### src/rtl/tail_light_seq_pkg.sv
// Shared types and helpers for the N-lamp tail-light sequencer.
package tail_light_seq_pkg;

  typedef enum logic [1:0] {
    MODE_OFF    = 2'b00,
    MODE_SEQ    = 2'b01,
    MODE_HAZARD = 2'b10,
    MODE_BRAKE  = 2'b11
  } mode_e;

  localparam int MAX_LAMPS = 32;

  // Fill mask for a sweep phase: bits [phase:0] lit, the phase equal to num_lamps is all-off.
  function automatic logic [MAX_LAMPS-1:0] seq_decode(input int phase, input int num_lamps);
    logic [MAX_LAMPS-1:0] m;
    m = '0;
    for (int i = 0; i < MAX_LAMPS; i++) begin
      if (phase < num_lamps && i <= phase) m[i] = 1'b1;
    end
    return m;
  endfunction

endpackage

### src/rtl/tail_light_seq_if.sv
// Control/lamp bundle between the vehicle-mode logic and the sequencer.
interface tail_light_seq_if #(parameter int NUM_LAMPS = 3);

  logic                          en;
  tail_light_seq_pkg::mode_e     mode;
  logic [NUM_LAMPS-1:0]          light;
  logic                          sweep_done;

  modport master (output en, output mode, input light, input sweep_done);
  modport slave  (input en, input mode, output light, output sweep_done);

endinterface

### src/rtl/tick_divider.sv
// Step-rate divider: one tick every DIV enabled cycles, clearable.
module tick_divider #(
  parameter int DIV = 1
) (
  input  logic clk,
  input  logic reset_n,
  input  logic en,
  input  logic clr,
  output logic tick
);

  localparam int DW = (DIV > 1) ? $clog2(DIV) : 1;

  logic [DW-1:0] div_cnt;

  assign tick = en && (div_cnt == DW'(DIV - 1));

  always_ff @(posedge clk or negedge reset_n) begin
    if (!reset_n) begin
      div_cnt <= '0;
    end else if (clr) begin
      div_cnt <= '0;
    end else if (en) begin
      div_cnt <= tick ? '0 : div_cnt + DW'(1);
    end
  end

endmodule

### src/rtl/tail_light_seq.sv
// N-lamp tail-light sequencer: progressive fill, hazard blink and brake modes.
module tail_light_seq #(
  parameter int NUM_LAMPS = 3,
  parameter int TICK_DIV  = 1
) (
  input logic             clk,
  input logic             reset_n,
  tail_light_seq_if.slave bus
);
  import tail_light_seq_pkg::*;

  localparam int PW = $clog2(NUM_LAMPS + 1);
  localparam logic [PW-1:0] PH_OFF  = PW'(NUM_LAMPS);
  localparam logic [PW-1:0] PH_LAST = PW'(NUM_LAMPS - 1);

  logic [PW-1:0]        phase, phase_nxt;
  logic                 blink, blink_nxt;
  mode_e                mode_q;
  logic                 restart, tick, step, div_en, div_clr;
  logic [NUM_LAMPS-1:0] light_q, light_nxt;
  logic                 done_q, done_nxt;

  // Any mode change restarts the pattern and swallows a coincident tick.
  assign restart = (bus.mode != mode_q);
  assign div_en  = bus.en && (bus.mode == MODE_SEQ || bus.mode == MODE_HAZARD);
  assign div_clr = restart || (bus.mode == MODE_OFF);
  assign step    = tick && !restart;

  tick_divider #(.DIV(TICK_DIV)) u_div (
    .clk     (clk),
    .reset_n (reset_n),
    .en      (div_en),
    .clr     (div_clr),
    .tick    (tick)
  );

  always_ff @(posedge clk or negedge reset_n) begin
    if (!reset_n) begin
      phase  <= PH_OFF;
      blink  <= 1'b0;
      mode_q <= MODE_OFF;
    end else begin
      phase  <= phase_nxt;
      blink  <= blink_nxt;
      mode_q <= bus.mode;
    end
  end

  always_comb begin
    phase_nxt = phase;
    blink_nxt = blink;
    if (restart || bus.mode == MODE_OFF) begin
      phase_nxt = PH_OFF;
      blink_nxt = 1'b0;
    end else if (step) begin
      case (bus.mode)
        MODE_SEQ:    phase_nxt = (phase == PH_OFF) ? '0 : phase + PW'(1);
        MODE_HAZARD: blink_nxt = ~blink;
        default:     ;
      endcase
    end
  end

  // Brake and off override the lamps even on a restart edge; seq/hazard only move on a step.
  always_comb begin
    light_nxt = light_q;
    done_nxt  = 1'b0;
    case (bus.mode)
      MODE_OFF:   light_nxt = '0;
      MODE_BRAKE: light_nxt = '1;
      MODE_SEQ: begin
        if (step) begin
          light_nxt = NUM_LAMPS'(seq_decode(32'(phase_nxt), NUM_LAMPS));
          done_nxt  = (phase == PH_LAST);
        end
      end
      MODE_HAZARD: begin
        if (step) light_nxt = {NUM_LAMPS{~blink}};
      end
      default: ;
    endcase
  end

  always_ff @(posedge clk or negedge reset_n) begin
    if (!reset_n) begin
      light_q <= '0;
      done_q  <= 1'b0;
    end else begin
      light_q <= light_nxt;
      done_q  <= done_nxt;
    end
  end

  assign bus.light      = light_q;
  assign bus.sweep_done = done_q;

endmodule
### src/flat_wrapper.sv
// flat-port wrapper written by rule: the top's interface ports become plain ports
module tail_light_seq_flat import tail_light_seq_pkg::*;
#(
  parameter int NUM_LAMPS = 3,
  parameter int TICK_DIV  = 1
)
  (clk, reset_n, bus_en, bus_mode, bus_light, bus_sweep_done);
  tail_light_seq_if #(.NUM_LAMPS(NUM_LAMPS)) bus_i ();
  input logic clk;
  input logic reset_n;
  input wire logic [$bits(bus_i.en)-1:0] bus_en;
  input wire logic [$bits(bus_i.mode)-1:0] bus_mode;
  output wire logic [$bits(bus_i.light)-1:0] bus_light;
  output wire logic [$bits(bus_i.sweep_done)-1:0] bus_sweep_done;
  assign bus_i.en = bus_en;
  assign bus_i.mode = bus_mode;
  assign bus_light = bus_i.light;
  assign bus_sweep_done = bus_i.sweep_done;
  tail_light_seq #(.NUM_LAMPS(NUM_LAMPS), .TICK_DIV(TICK_DIV)) u_core (.clk(clk), .reset_n(reset_n), .bus(bus_i));
endmodule
### config.mk
export PLATFORM = ihp-sg13g2
export DESIGN_NAME = tail_light_seq_flat
export DESIGN_NICKNAME = d
export VERILOG_FILES = /design/src/rtl/tail_light_seq_pkg.sv /design/src/rtl/tail_light_seq_if.sv /design/src/rtl/tick_divider.sv /design/src/rtl/tail_light_seq.sv /design/src/flat_wrapper.sv
export SDC_FILE = /design/constraint.sdc
export NUM_CORES = 1
export LEC_CHECK = 0
export ABC_AREA = 1
export BUFFER_PORTS_ARGS = -buffer_cell sg13g2_buf_2
export CELL_PAD_IN_SITES_DETAIL_PLACEMENT = 1
export CELL_PAD_IN_SITES_GLOBAL_PLACEMENT = 1
export CORE_AREA = 18 18 81 84
export CTS_CLUSTER_SIZE = 8
export DETAILED_ROUTE_END_ITERATION = 7
export DIE_AREA = 0 0 99 102
export GPL_TIMING_DRIVEN = 0
export PLACE_DENSITY = 0.5
export SLEW_MARGIN = 10
export SYNTH_ARGS = -nofsm -noshare
export SYNTH_HDL_FRONTEND = slang
export SYNTH_SLANG_ARGS = --single-unit
### constraint.sdc
create_clock -name clk -period 1.3 [get_ports clk]
set_input_delay 0.13 -clock clk [delete_from_list [all_inputs] [get_ports clk]]
set_output_delay 0.13 -clock clk [all_outputs]
set_load 0.02 [all_outputs]
### ihp-sg13g2_excerpts/config.mk
# Excerpt of ihp-sg13g2/config.mk
# The design's config.mk overrides what is set with ?=.
export DONT_USE_CELLS += \
sg13g2_lgcp_1 \
sg13g2_sighold \
sg13g2_slgcp_1 \
sg13g2_dfrbp_2
export MIN_ROUTING_LAYER    ?= Metal2
export MAX_ROUTING_LAYER    ?= Metal5
### ihp-sg13g2_excerpts/tech.lef
# Excerpt of ihp-sg13g2/lef/sg13g2_tech.lef
LAYER Metal1
  TYPE ROUTING ;
  DIRECTION HORIZONTAL ;
  PITCH 0.42 ;
  WIDTH 0.16 ;
END Metal1
LAYER Metal2
  TYPE ROUTING ;
  DIRECTION VERTICAL ;
  PITCH 0.48 ;
  WIDTH 0.20 ;
END Metal2
LAYER Metal3
  TYPE ROUTING ;
  DIRECTION HORIZONTAL ;
  PITCH 0.42 ;
  WIDTH 0.20 ;
END Metal3
LAYER Metal4
  TYPE ROUTING ;
  DIRECTION VERTICAL ;
  PITCH 0.48 ;
  WIDTH 0.20 ;
END Metal4
LAYER Metal5
  TYPE ROUTING ;
  DIRECTION HORIZONTAL ;
  PITCH 0.42 ;
  WIDTH 0.20 ;
END Metal5
# Excerpt of ihp-sg13g2/lef/sg13g2_stdcell.lef
SITE CoreSite
  CLASS CORE ;
  SIZE 0.48 BY 3.78 ;
END CoreSite
### ihp-sg13g2_excerpts/setRC.tcl
# Excerpt of ihp-sg13g2/setRC.tcl
# kohm/um and pF/um, for estimates until the routed wires are extracted.
set_layer_rc -layer Metal2 -resistance 2.53519E-03 -capacitance 1.69121E-04
set_layer_rc -layer Metal3 -resistance 1.54329E-03 -capacitance 1.82832E-04
set_layer_rc -layer Metal4 -resistance 6.31424E-04 -capacitance 1.66454E-04
set_layer_rc -layer Metal5 -resistance 6.84051E-04 -capacitance 8.57431E-05
set_wire_rc -signal -resistance 2.07259E-03 -capacitance 1.73072E-04
set_wire_rc -clock -resistance 2.48603E-03 -capacitance 1.44812E-04
### ihp-sg13g2_excerpts/cells.lib
/* An excerpt, not the whole library; the values are those that the flow read. It holds, for a
   selection of cell families, the type with the most total area after synthesis of the first run.
   It also covers part of the worst setup path after layout of the first run. Some of that path's
   arcs have their delay table, with only the index points near the path's slews and loads. Where
   several tables fit an arc's edges, the slowest sets its delay; tables that set no delay on this
   path are left out. The other tables are samples, cut to their first index points. Other cells,
   attributes and tables are omitted. */
/* ihp-sg13g2/lib/sg13g2_stdcell_typ_1p20V_25C.lib */
library (sg13g2_stdcell_typ_1p20V_25C) {
  delay_model : table_lookup;
  capacitive_load_unit (1,pf);
  leakage_power_unit : "1pW";
  time_unit : "1ns";
  voltage_unit : "1V";
  input_threshold_pct_fall : 50;
  input_threshold_pct_rise : 50;
  nom_temperature : 25;
  nom_voltage : 1.2;
  output_threshold_pct_fall : 50;
  output_threshold_pct_rise : 50;
  slew_lower_threshold_pct_fall : 20;
  slew_lower_threshold_pct_rise : 20;
  slew_upper_threshold_pct_fall : 80;
  slew_upper_threshold_pct_rise : 80;
  operating_conditions (sg13g2_stdcell_typ_1p20V_25C) {
    process : 1;
    temperature : 25;
    voltage : 1.2;
  }
  power_lut_template (POWER_7x7ds1) {
    variable_1 : input_transition_time;
    variable_2 : total_output_net_capacitance;
  }
  lu_table_template (TIMING_DELAY_7x7ds1) {
    variable_1 : input_net_transition;
    variable_2 : total_output_net_capacitance;
  }
  power_lut_template (passive_POWER_7x1ds1) {
    variable_1 : input_transition_time;
  }
  cell (sg13g2_dfrbpq_1) {
    area : 48.9888;
    cell_leakage_power : 510.516;
    pin (Q) {
      direction : "output";
      function : "IQ";
      max_capacitance : 0.3;
      timing () {
        related_pin : "CLK";
        timing_sense : non_unate;
        timing_type : rising_edge;
        cell_fall (TIMING_DELAY_7x7ds1) {
          index_1 ("0.0186, 0.0966");
          index_2 ("0.001, 0.0234");
          values ( \
            "0.154285, 0.209118", \
            "0.191894, 0.246853" \
          );
        }
      }
    }
    pin (CLK) {
      direction : "input";
      capacitance : 0.00276968;
      rise_capacitance : 0.00296935;
      fall_capacitance : 0.00253673;
      internal_power () {
        rise_power (passive_POWER_7x1ds1) {
          index_1 ("0.0186, 0.0966, 0.174");
          values ( \
            "0.0110468, 0.0106605, 0.0106869" \
          );
        }
      }
    }
    pin (D) {
      direction : "input";
      capacitance : 0.00141962;
      rise_capacitance : 0.00140953;
      fall_capacitance : 0.00142972;
    }
    pin (RESET_B) {
      direction : "input";
      capacitance : 0.00508666;
      rise_capacitance : 0.00509659;
      fall_capacitance : 0.00507838;
    }
    ff (IQ,IQN) {
      clear : "RESET_B'";
      clocked_on : "CLK";
      next_state : "D";
    }
  }
  cell (sg13g2_inv_1) {
    area : 5.4432;
    cell_leakage_power : 63.0032;
    pin (Y) {
      direction : "output";
      function : "!(A)";
      max_capacitance : 0.3;
    }
    pin (A) {
      direction : "input";
      capacitance : 0.00286745;
      rise_capacitance : 0.0029192;
      fall_capacitance : 0.00281571;
    }
  }
  cell (sg13g2_nand2_1) {
    area : 7.2576;
    cell_leakage_power : 81.2456;
    pin (Y) {
      direction : "output";
      function : "!(A*B)";
      max_capacitance : 0.3;
      timing () {
        related_pin : "A";
        timing_sense : negative_unate;
        timing_type : combinational;
        cell_rise (TIMING_DELAY_7x7ds1) {
          index_1 ("0.0186, 0.0966, 0.174, 0.3294");
          index_2 ("0.001, 0.0234, 0.039");
          values ( \
            "0.022718, 0.0868603, 0.130096", \
            "0.0437056, 0.129513, 0.174291", \
            "0.0541793, 0.163308, 0.213434", \
            "0.0673349, 0.215685, 0.278617" \
          );
        }
      }
      internal_power () {
        related_pin : "B";
        rise_power (POWER_7x7ds1) {
          index_1 ("0.0186, 0.0966, 0.174");
          index_2 ("0.001, 0.0234, 0.039");
          values ( \
            "0.00191815, 0.00206323, 0.00203896", \
            "0.00176814, 0.00192937, 0.00193448", \
            "0.00188254, 0.00186873, 0.00190522" \
          );
        }
      }
    }
    pin (A) {
      direction : "input";
      capacitance : 0.00288593;
      rise_capacitance : 0.00292764;
      fall_capacitance : 0.00284422;
    }
    pin (B) {
      direction : "input";
      capacitance : 0.00297812;
      rise_capacitance : 0.00309603;
      fall_capacitance : 0.0028602;
    }
  }
  cell (sg13g2_nor2_2) {
    area : 10.8864;
    pin (Y) {
      direction : "output";
      function : "!(A+B)";
      max_capacitance : 0.3;
      timing () {
        related_pin : "A";
        timing_sense : negative_unate;
        timing_type : combinational;
        cell_rise (TIMING_DELAY_7x7ds1) {
          index_1 ("0.0186, 0.0966");
          index_2 ("0.001, 0.0234");
          values ( \
            "0.0393946, 0.106203", \
            "0.0627281, 0.136898" \
          );
        }
      }
    }
    pin (A) {
      direction : "input";
      capacitance : 0.00580332;
      rise_capacitance : 0.0057576;
      fall_capacitance : 0.00584904;
    }
    pin (B) {
      direction : "input";
      capacitance : 0.00560432;
      rise_capacitance : 0.00575112;
      fall_capacitance : 0.00545751;
    }
  }
  cell (sg13g2_xor2_1) {
    area : 14.5152;
    cell_leakage_power : 184.817;
    pin (X) {
      direction : "output";
      function : "(A^B)";
      max_capacitance : 0.3;
      timing () {
        related_pin : "B";
        timing_sense : positive_unate;
        timing_type : combinational;
        when : "!A";
        cell_fall (TIMING_DELAY_7x7ds1) {
          index_1 ("0.0186, 0.0966, 0.174");
          index_2 ("0.001, 0.0234");
          values ( \
            "0.0809645, 0.141876", \
            "0.112178, 0.174534", \
            "0.133433, 0.197358" \
          );
        }
      }
    }
    pin (A) {
      direction : "input";
      capacitance : 0.00574527;
      rise_capacitance : 0.00581365;
      fall_capacitance : 0.00567688;
    }
    pin (B) {
      direction : "input";
      capacitance : 0.00513561;
      rise_capacitance : 0.00521677;
      fall_capacitance : 0.00505445;
    }
  }
}
**Use of the excerpt's cells after synthesis of the first run**

Instances and area:

| cell type | count | total area (um^2) |
|---|---|---|
| dfrbpq_1 | 10 | 489.9 |
| nand2_1 | 10 | 72.6 |
| inv_1 | 13 | 70.8 |
| xor2_1 | 3 | 43.5 |
| nor2_2 | 2 | 21.8 |
| other types (14) | 25 | 263.1 |
| total | 63 | 961.6 |

**Slew, load and delay along the final worst setup path of the first run**

Loads are pin plus wire capacitance. Wire resistance can move a delay away from a plain table lookup.

- Path type: flip-flop to flip-flop
- Launch clock arrival: 0.1595 ns

Arc by arc:

| cell type | arc | edge in and out | wire delay to the input (ns) | input slew (ns) | load capacitance (pF) | cell delay (ns) |
|---|---|---|---|---|---|---|
| dfrbpq_1 | CLK -> Q | rise -> fall | 0.0000 | 0.0594 | 0.0066 | 0.1876 |
| xor2_1 | B -> X | fall -> fall | 0.0000 | 0.0294 | 0.0065 | 0.1004 |
| nor2_2 | A -> Y | fall -> rise | 0.0001 | 0.0591 | 0.0115 | 0.0847 |
| nand4_1 | D -> Y | rise -> fall | 0.0001 | 0.0686 | 0.0077 | 0.1532 |
| nand2_1 | A -> Y | fall -> rise | 0.0001 | 0.1224 | 0.0036 | 0.0579 |
| nand3_1 | B -> Y | rise -> fall | 0.0000 | 0.0443 | 0.0141 | 0.1428 |
| nand2_1 | A -> Y | fall -> rise | 0.0001 | 0.1393 | 0.0034 | 0.0599 |
| nand2_1 | A -> Y | rise -> fall | 0.0000 | 0.0464 | 0.0033 | 0.0486 |
| nand2_1 | A -> Y | fall -> rise | 0.0000 | 0.0356 | 0.0075 | 0.0471 |
| nand3_1 | A -> Y | rise -> fall | 0.0001 | 0.0460 | 0.0035 | 0.0686 |
| nand2_1 | A -> Y | fall -> rise | 0.0000 | 0.0576 | 0.0023 | 0.0377 |

- Arrival: 1.1485 ns
- Required time: 1.3497 ns
- Setup slack: 0.2012 ns

==> results, run 1 <==
- The maximum number of pins on one net before global-route repair is 9.
- The cell area after placement is 0.00104 mm2.
- The final weighted congestion in routability-driven placement is 0.455.
- The library cells used most frequently in the layout, excluding fill and tap cells, are sg13g2_inv_1 (13), sg13g2_buf_2 (11), sg13g2_nand2_1 (10), sg13g2_dfrbpq_1 (10), sg13g2_nand3_1 (5).
- Synthesis produced a netlist whose cell count is 63.
- The clock period minus worst slack is 1.10 ns.
- The worst setup path is captured at a flop.
- Global routing finished with a remaining overflow of 0.
- Across all layers, the routed design uses 401 vias.
- The number of hold buffers added after CTS was 0.
- The remaining number of nets flagged by the antenna check after routing is 0.
- The number of hold violations in the final report was 0.
- Using the TritonRoute via totals, the vias-per-cell ratio works out to 5.35.
- The region available for standard cell placement spans 0.00401 mm2.
- Detailed placement finished with a half-perimeter wire length of 1270 um.
- The number of setup buffers added after CTS is 0.
- Setup repair after global routing left no endpoint under its margin.
- The flow ran to the end, and the final reports show no timing, DRC or antenna violations.
- The die extent in x is 99 um.
- For this configuration, the core starts out at a cell density of 0.240.
- The highest cell delay on the worst timing path is 0.19 ns.
- The final net count is 82.
- The vertical die dimension is 102 um.
- Traced cell by cell, the critical path runs through xor2_1 -> nor2_2 -> nand4_1 -> nand2_1 -> nand3_1 -> nand2_1 -> nand2_1 -> nand2_1 -> nand3_1 -> nand2_1.
- Clock tree synthesis selected as its root buffer the cell sg13g2_buf_2.
- The path with the worst hold slack has its endpoint at u_core.mode_q[0]$_DFF_PN0_.
- The fraction of the yosys area taken by sequential cells is 0.509.
- Of the available clock period, the critical path in the final layout requires 0.845.
- The data required time at the worst endpoint is 1.35 ns.
- The final-layout setup total negative slack is 0 ns.
- The number of max-fanout violations in the final report is 0.
- In this run, CTS created clock tree buffers numbering 3.
- For this floorplan the total number of well-tap instances is 0.
- The class of the tightest hold or removal check is in2reg.
- The first-pass GRT wire length is 2740 um.
- The count of boundary I/O pins is 9.
- The endpoint of the most critical register-to-register path is u_core.bus.light[1]$_DFFE_PN0P_.
- The clock passes through at most 2 buffers.
- The beginning of the worst hold path is bus_mode[0].
- The synthesized area per cell is 15.3 um2.
- The total non-filler cell area in the finished layout is 0.00107 mm2.
- The startpoint of the most critical register-to-register path is u_core.mode_q[0]$_DFF_PN0_.
- The number of antenna cells inserted is 0.
- In this run the worst path has a maximum fanout of 3.
- The worst clock skew is 0.000682 ns.
- The maximum clock frequency is 910 MHz.
- The tool flagged a number of max-cap violations equal to 0.
- The count of input and output buffers is 8.
- The count of clock tree sinks is 10.
- The reported leakage power is 177 nW.
- The post-detailed-route wirelength per cell is 21.4 um.
- For this run, the number of Yosys warnings is 1.
- Clock-pin slew was measured on the worst setup and hold paths at 0.06 ns.
- sg13g2_dfrbpq_1 takes more of the synthesized area than any other cell.
- The most numerous cell type found on the critical path is sg13g2_nand2_1.
- The initial antenna violation count came to 0.
- The global routing usage summed across all routing layers is 0.0262.
- The share of post-route cells with drive strength above 1 is 0.253.
- Summed over all layers, the routed wires come to 1610 um.
- The startpoint type of the worst setup path is a flop.
- The buffers plus inverters on the worst setup path is 0.
- TritonCTS built the clock tree.
- The data arrival at the endpoint of the critical path is 1.15 ns.
- The count of TritonRoute iterations in the first routing pass is 2.
- Power spread over the standard cell area amounts to 583 mW/mm2.
- The cell family contributing the most delay on the critical path is simple AND/OR/NAND/NOR gates.
- The cell type of the slowest stage on the worst timing path is sg13g2_dfrbpq_1.
- The number of different library cells used by synthesis comes to 19.
- Across the VDD grid, the largest voltage drop is 3.34 mV.
- The number of placement rows is 17.
- The number of synthesized register bits is 10.
- The final count of negative-setup-slack endpoints is 0.
- The post-cts resize count is 0.
- The final count of pins violating max slew is 0.
- For the pin with the worst max-slew slack, the measured transition is 0.248 ns.
- The initial DRC count is 21.
- The library cell used most frequently in the layout, excluding fill and tap cells, is sg13g2_inv_1.
- The DRC violation count after routing is 0.
- The fraction of post-synthesis cell area in the top cell type by area is 0.509.
- The worst register-to-register path has a depth of 10.
- After synthesis, the cell types taking the most area are sg13g2_dfrbpq_1 (51%), sg13g2_nand2_1 (7.5%), sg13g2_inv_1 (7.4%).
- The level count of the clock H-tree is 1.
- The slack of the worst reg-to-reg path is 0.20 ns.
- The via count of the first global-routing pass is 476.
- The number of cells traversed by the worst hold path is 1.
- The combined area of all synthesized cells is 962 um2.
- The number of nets in the synthesized netlist is 68.
- Clock latency on the worst-skew pair, taken at its later pin, is 0.16 ns.
- In this run the tightest slew margin relative to its limit is 0.901.
- The setup path with the least slack is of type reg2reg.
- The area growth from synthesis to layout is 11.1%.
- The total die area is 0.0101 mm2.
## metrics by stage
stage / hold WS [ns] / power [mW] / std cells / util / setup WS (ns)
floorplan: 0.162 / 0.490 / 63 / - / 0.278
global placement: 0.236 / 0.519 / 71 / 0.258 / 0.0717
detailed placement: 0.238 / 0.520 / 72 / 0.260 / 0.0621
CTS: 0.0551 / 0.631 / 75 / 0.267 / 0.169
global route: 0.0445 / 0.650 / 75 / 0.267 / 0.0363
finish: 0.0648 / 0.624 / 75 / 0.267 / 0.201
## per-layer routing
layer,GRT usage,wire [um],share of wire
Metal3,0.0394,689,0.43
Metal4,0,0,0
Metal5,0,0,0
Metal2,0.0682,918,0.57
## sequential cells by signal (all words and copies together) (netlist names)
register	count
u_core.bus.light	3
u_core.phase	2
u_core.mode_q	2
u_core.u_div.div_cnt	1
u_core.bus.sweep_done	1
u_core.blink	1
## worst max-delay path by stage
stage | from | endpoint | cells past startpoint
after floorplan | bus_mode[0] | u_core.bus.light[1]$_DFFE_PN0P_ | 14
after global placement | bus_mode[0] | u_core.bus.light[1]$_DFFE_PN0P_ | 15
after detailed placement | bus_mode[0] | u_core.bus.light[1]$_DFFE_PN0P_ | 12
after CTS | u_core.mode_q[0]$_DFF_PN0_ | u_core.bus.light[1]$_DFFE_PN0P_ | 10
after global routing | u_core.u_div.div_cnt$_DFFE_PN0P_ | u_core.bus.light[1]$_DFFE_PN0P_ | 10
final | u_core.mode_q[0]$_DFF_PN0_ | u_core.bus.light[1]$_DFFE_PN0P_ | 10
## cell families after synthesis
kind of cell	Yosys count	synth area share
compound gates	7	0.0735
flops	10	0.509
simple gates	27	0.251
buf+inv	15	0.106
xor+xnor	4	0.0604
## power by group
part	switching, mW	total, mW	internal [mW]
registers	0.00494	0.436	0.431
clock network	0.0658	0.112	0.0460
logic	0.0472	0.0759	0.0287
total	0.118	0.624	0.505
## Yosys cell counts, drive strengths merged
master / number
a22oi: 1
nand4: 2
inv: 14
a21oi: 3
buf: 1
nand2: 12
dfrbpq: 10
nor2: 5
nor4: 1
o21ai: 3
xnor2: 1
nor3: 2
nand3: 5
xor2: 3
## layout make-up
cell class	instances	area [um2]
Buffer	1	23.6
Clock buffer	3	27.2
Fill cell	314	2940
Inverter	14	78.0
Multi-Input combinational cell	38	370
Sequential cell	10	490
Timing Repair Buffer	9	79.8
Note: power is estimated with default switching activity, not from simulation.
==> run 2, diff against run 1 <==
- PLACE_DENSITY: 0.5 -> 0.52
- clock period: 1.3 -> 1 ns (I/O delays scaled with it)
==> results, run 2 (synthesis results as in run 1) <==
- The initial DRC count is 7.
- The final weighted congestion in routability-driven placement is 0.455.
- The total die area is 0.0101 mm2.
- The data required time at the worst endpoint is 1.04 ns.
- The register with the most flip-flops in the layout has 3 of them.
- The highest cell delay on the worst timing path is 0.19 ns.
- Across every metal layer, demand over resource in global routing totals 0.0264.
- The initial antenna violation count is 0.
- The count of input and output buffers is 8.
- The CTS clock-pin slew for the worst setup and hold paths is 0.06 ns.
- STA puts the critical path data arrival time at 1.14 ns.
- In the detailed route, the total length drawn on Metal4 is 13 um.
- The hold buffer count at cts is 0.
- The startpoint identified for the worst hold timing path is bus_mode[0].
- The critical path's most frequent cell is sg13g2_nand2_1.
- The most common cell after layout, fill and taps aside is sg13g2_inv_1.
- The TritonCTS clock tree is done.
- The critical path start-end classification is reg2reg.
- On the critical path, the stage with the largest delay is an instance of sg13g2_dfrbpq_1.
- Global routing finished with a remaining overflow of 0.
- The floorplan has 17 rows.
- The cell area after placement is 0.00104 mm2.
- Setup repair after global routing could not meet its margin everywhere.
- The vertical die dimension is 102 um.
- The fill cell instance count of the final layout is 304.
- The run finished, with violations left.
- The via count of the first global-routing pass is 464.
- The final count of pins violating max slew is 0.
- The worst setup slack before clock tree synthesis is -0.234 ns.
- The number of max-capacitance violations reported is 0.
- The standard cell core area is 0.00401 mm2.
- The min-delay analysis places its worst path in the category in2reg.
- In the final layout, the share of cells above drive strength 1 is 0.280.
- The number of antenna cells inserted is 0.
- The first global-routing pass estimated 2800 um of wire.
- The later pin in the worst-skew pair is clocked with a latency of 0.16 ns.
- 9 I/O pins were placed.
- The worst slew slack as a fraction of its limit is 0.903.
- Based on the critical path, the design can be clocked at up to 913 MHz.
- The clock period minus worst slack is 1.10 ns.
- For the final database, setup skew stands at 0.00633 ns.
- The remaining number of nets flagged by the antenna check after routing is 0.
- In this run the number of H-tree levels came out at 1.
- The reported leakage power is 176 nW.
- The most critical setup path has its startpoint at u_core.mode_q[0]$_DFF_PN0_.
- The maximum fanout encountered on the critical timing path is 3.
- For the pin with the worst max-slew slack, the measured transition is 0.244 ns.
- In this run the register-to-register setup slack is -0.1 ns.
- In the finished design, the share of the clock period the worst path needs comes to 1.10.
- Across all setup checks in the final design, the least slack found is -0.0957 ns.
- Including well taps, the total number of placed cells is 72.
- The maximum number of pins on one net before global-route repair is 9.
- The number of buffers inserted during clock tree synthesis is 3.
- For this floorplan the total number of well-tap instances is 0.
- The maximum resistive drop on vdd is 2.55 mV.
- The initial utilization of the core area, before any placement, comes to 0.240.
- The finished layout holds 82 standard cells, fillers aside.
- The final reports fail on negative setup slack.
- The power density over the cells is 718 mW/mm2.
- The clock passes through at most 2 buffers.
- The library cells used most frequently in the layout, excluding fill and tap cells, are sg13g2_inv_1 (13), sg13g2_buf_2 (11), sg13g2_dfrbpq_1 (10).
- The overall routed net length is 1660 um.
- Compared with the post-synthesis result, the final layout area differs by 17.9%.
- The final count of negative-setup-slack endpoints is 3.
- The total via count in the routed design is 425.
- The per-cell via count in the routed design is 5.18.
- The critical path goes through xor2_1 -> nor2_2 -> nand4_1 -> nand2_1 -> nand3_1 -> nand2_1 -> nand2_2 -> nand2_2 -> nand3_1 -> nand2_1.
- The number of hold violations in the final report is 0.
- The final net count is 89.
- The sum of net half-perimeters after detailed placement is 1310 um.
- Clock tree synthesis found a total of 10 sinks.
- Dividing the detail-routed wire length by the instance count gives 20.3 um.
- The startpoint type of the worst setup path is a flop.
- The final total power is 815 uW.
- The root buffer cell chosen for the clock tree is sg13g2_buf_2.
- The number of max-fanout violations in the final report came to 0.
- The total routed wire length on the Metal2 layer is 955 um.
- In this run the critical register-to-register path is launched from u_core.mode_q[0]$_DFF_PN0_.
- The worst setup path is captured at a flop.
- The DRC violation count after routing is 0.
- The die is 99 um wide.
- The finished cells cover 0.00113 mm2.
- The total length of routed Metal3 wires is 692 um.
- The count of TritonRoute iterations in the first routing pass is 4.
==> run 2: worst paths after layout <==
| kind | end | cells after the start |
|---|---|---|
| hold / removal | u_core.mode_q[0]$_DFF_PN0_ | 1 |
| setup reg to reg | u_core.bus.light[1]$_DFFE_PN0P_ | 10 |
| min in group asynchronous | u_core.phase[0]$_DFF_PN1_ | 1 |
| hold reg to reg | u_core.bus.sweep_done$_DFF_PN0_ | 1 |
| max in group asynchronous | u_core.bus.sweep_done$_DFF_PN0_ | 2 |
| setup / recovery | u_core.bus.light[1]$_DFFE_PN0P_ | 10 |
==> run 2: routing by layer <==
metal	share of wire	vias up	track usage
Metal1	-	248	-
Metal2	0.57	173	0.0696
Metal3	0.42	4	0.0390
Metal4	0.0078	0	0
Metal5	0	-	0
==> run 2: critical path, delay by kind of cell (launching register included) <==
family / cells / cell delay, ns
DFF: 1 / 0.19
and+or+nand+nor: 9 / 0.69
xor gates and xnor gates: 1 / 0.10
==> run 2: metrics by stage <==
step	hold WS (ns)	TNS [ns]	util
finish	0.0327	-0.245	0.283
global route	0.0199	-0.600	0.283
CTS	0.0279	-0.205	0.282
detailed placement	0.208	-0.640	0.260
global placement	0.206	-0.510	0.258
floorplan	0.132	0	-
==> run 2: area by class of cell <==
| type | count | area, um2 | area share |
|---|---|---|---|
| plain buffers | 1 | 23.6 | 0.0208 |
| clock buffers | 3 | 27.2 | 0.0240 |
| repair buffers | 16 | 131 | 0.115 |
| multi-input cells | 38 | 385 | 0.339 |
| flip-flops and latches | 10 | 490 | 0.432 |
| inverters | 14 | 78.0 | 0.0688 |
==> run 2: timing repair <==
| action | 4_1_cts | 5_1_grt |
|---|---|---|
| gates resized for setup | 3 | 1 |
| pin swaps | 4 | 4 |
| setup endpoints to repair | 3 | 4 |
| setup buffers | 7 | 1 |
==> run 2: power by group <==
group | internal (mW) | switching [mW]
clock network | 0.0598 | 0.0831
registers | 0.560 | 0.00661
logic | 0.0409 | 0.0640
total | 0.661 | 0.154
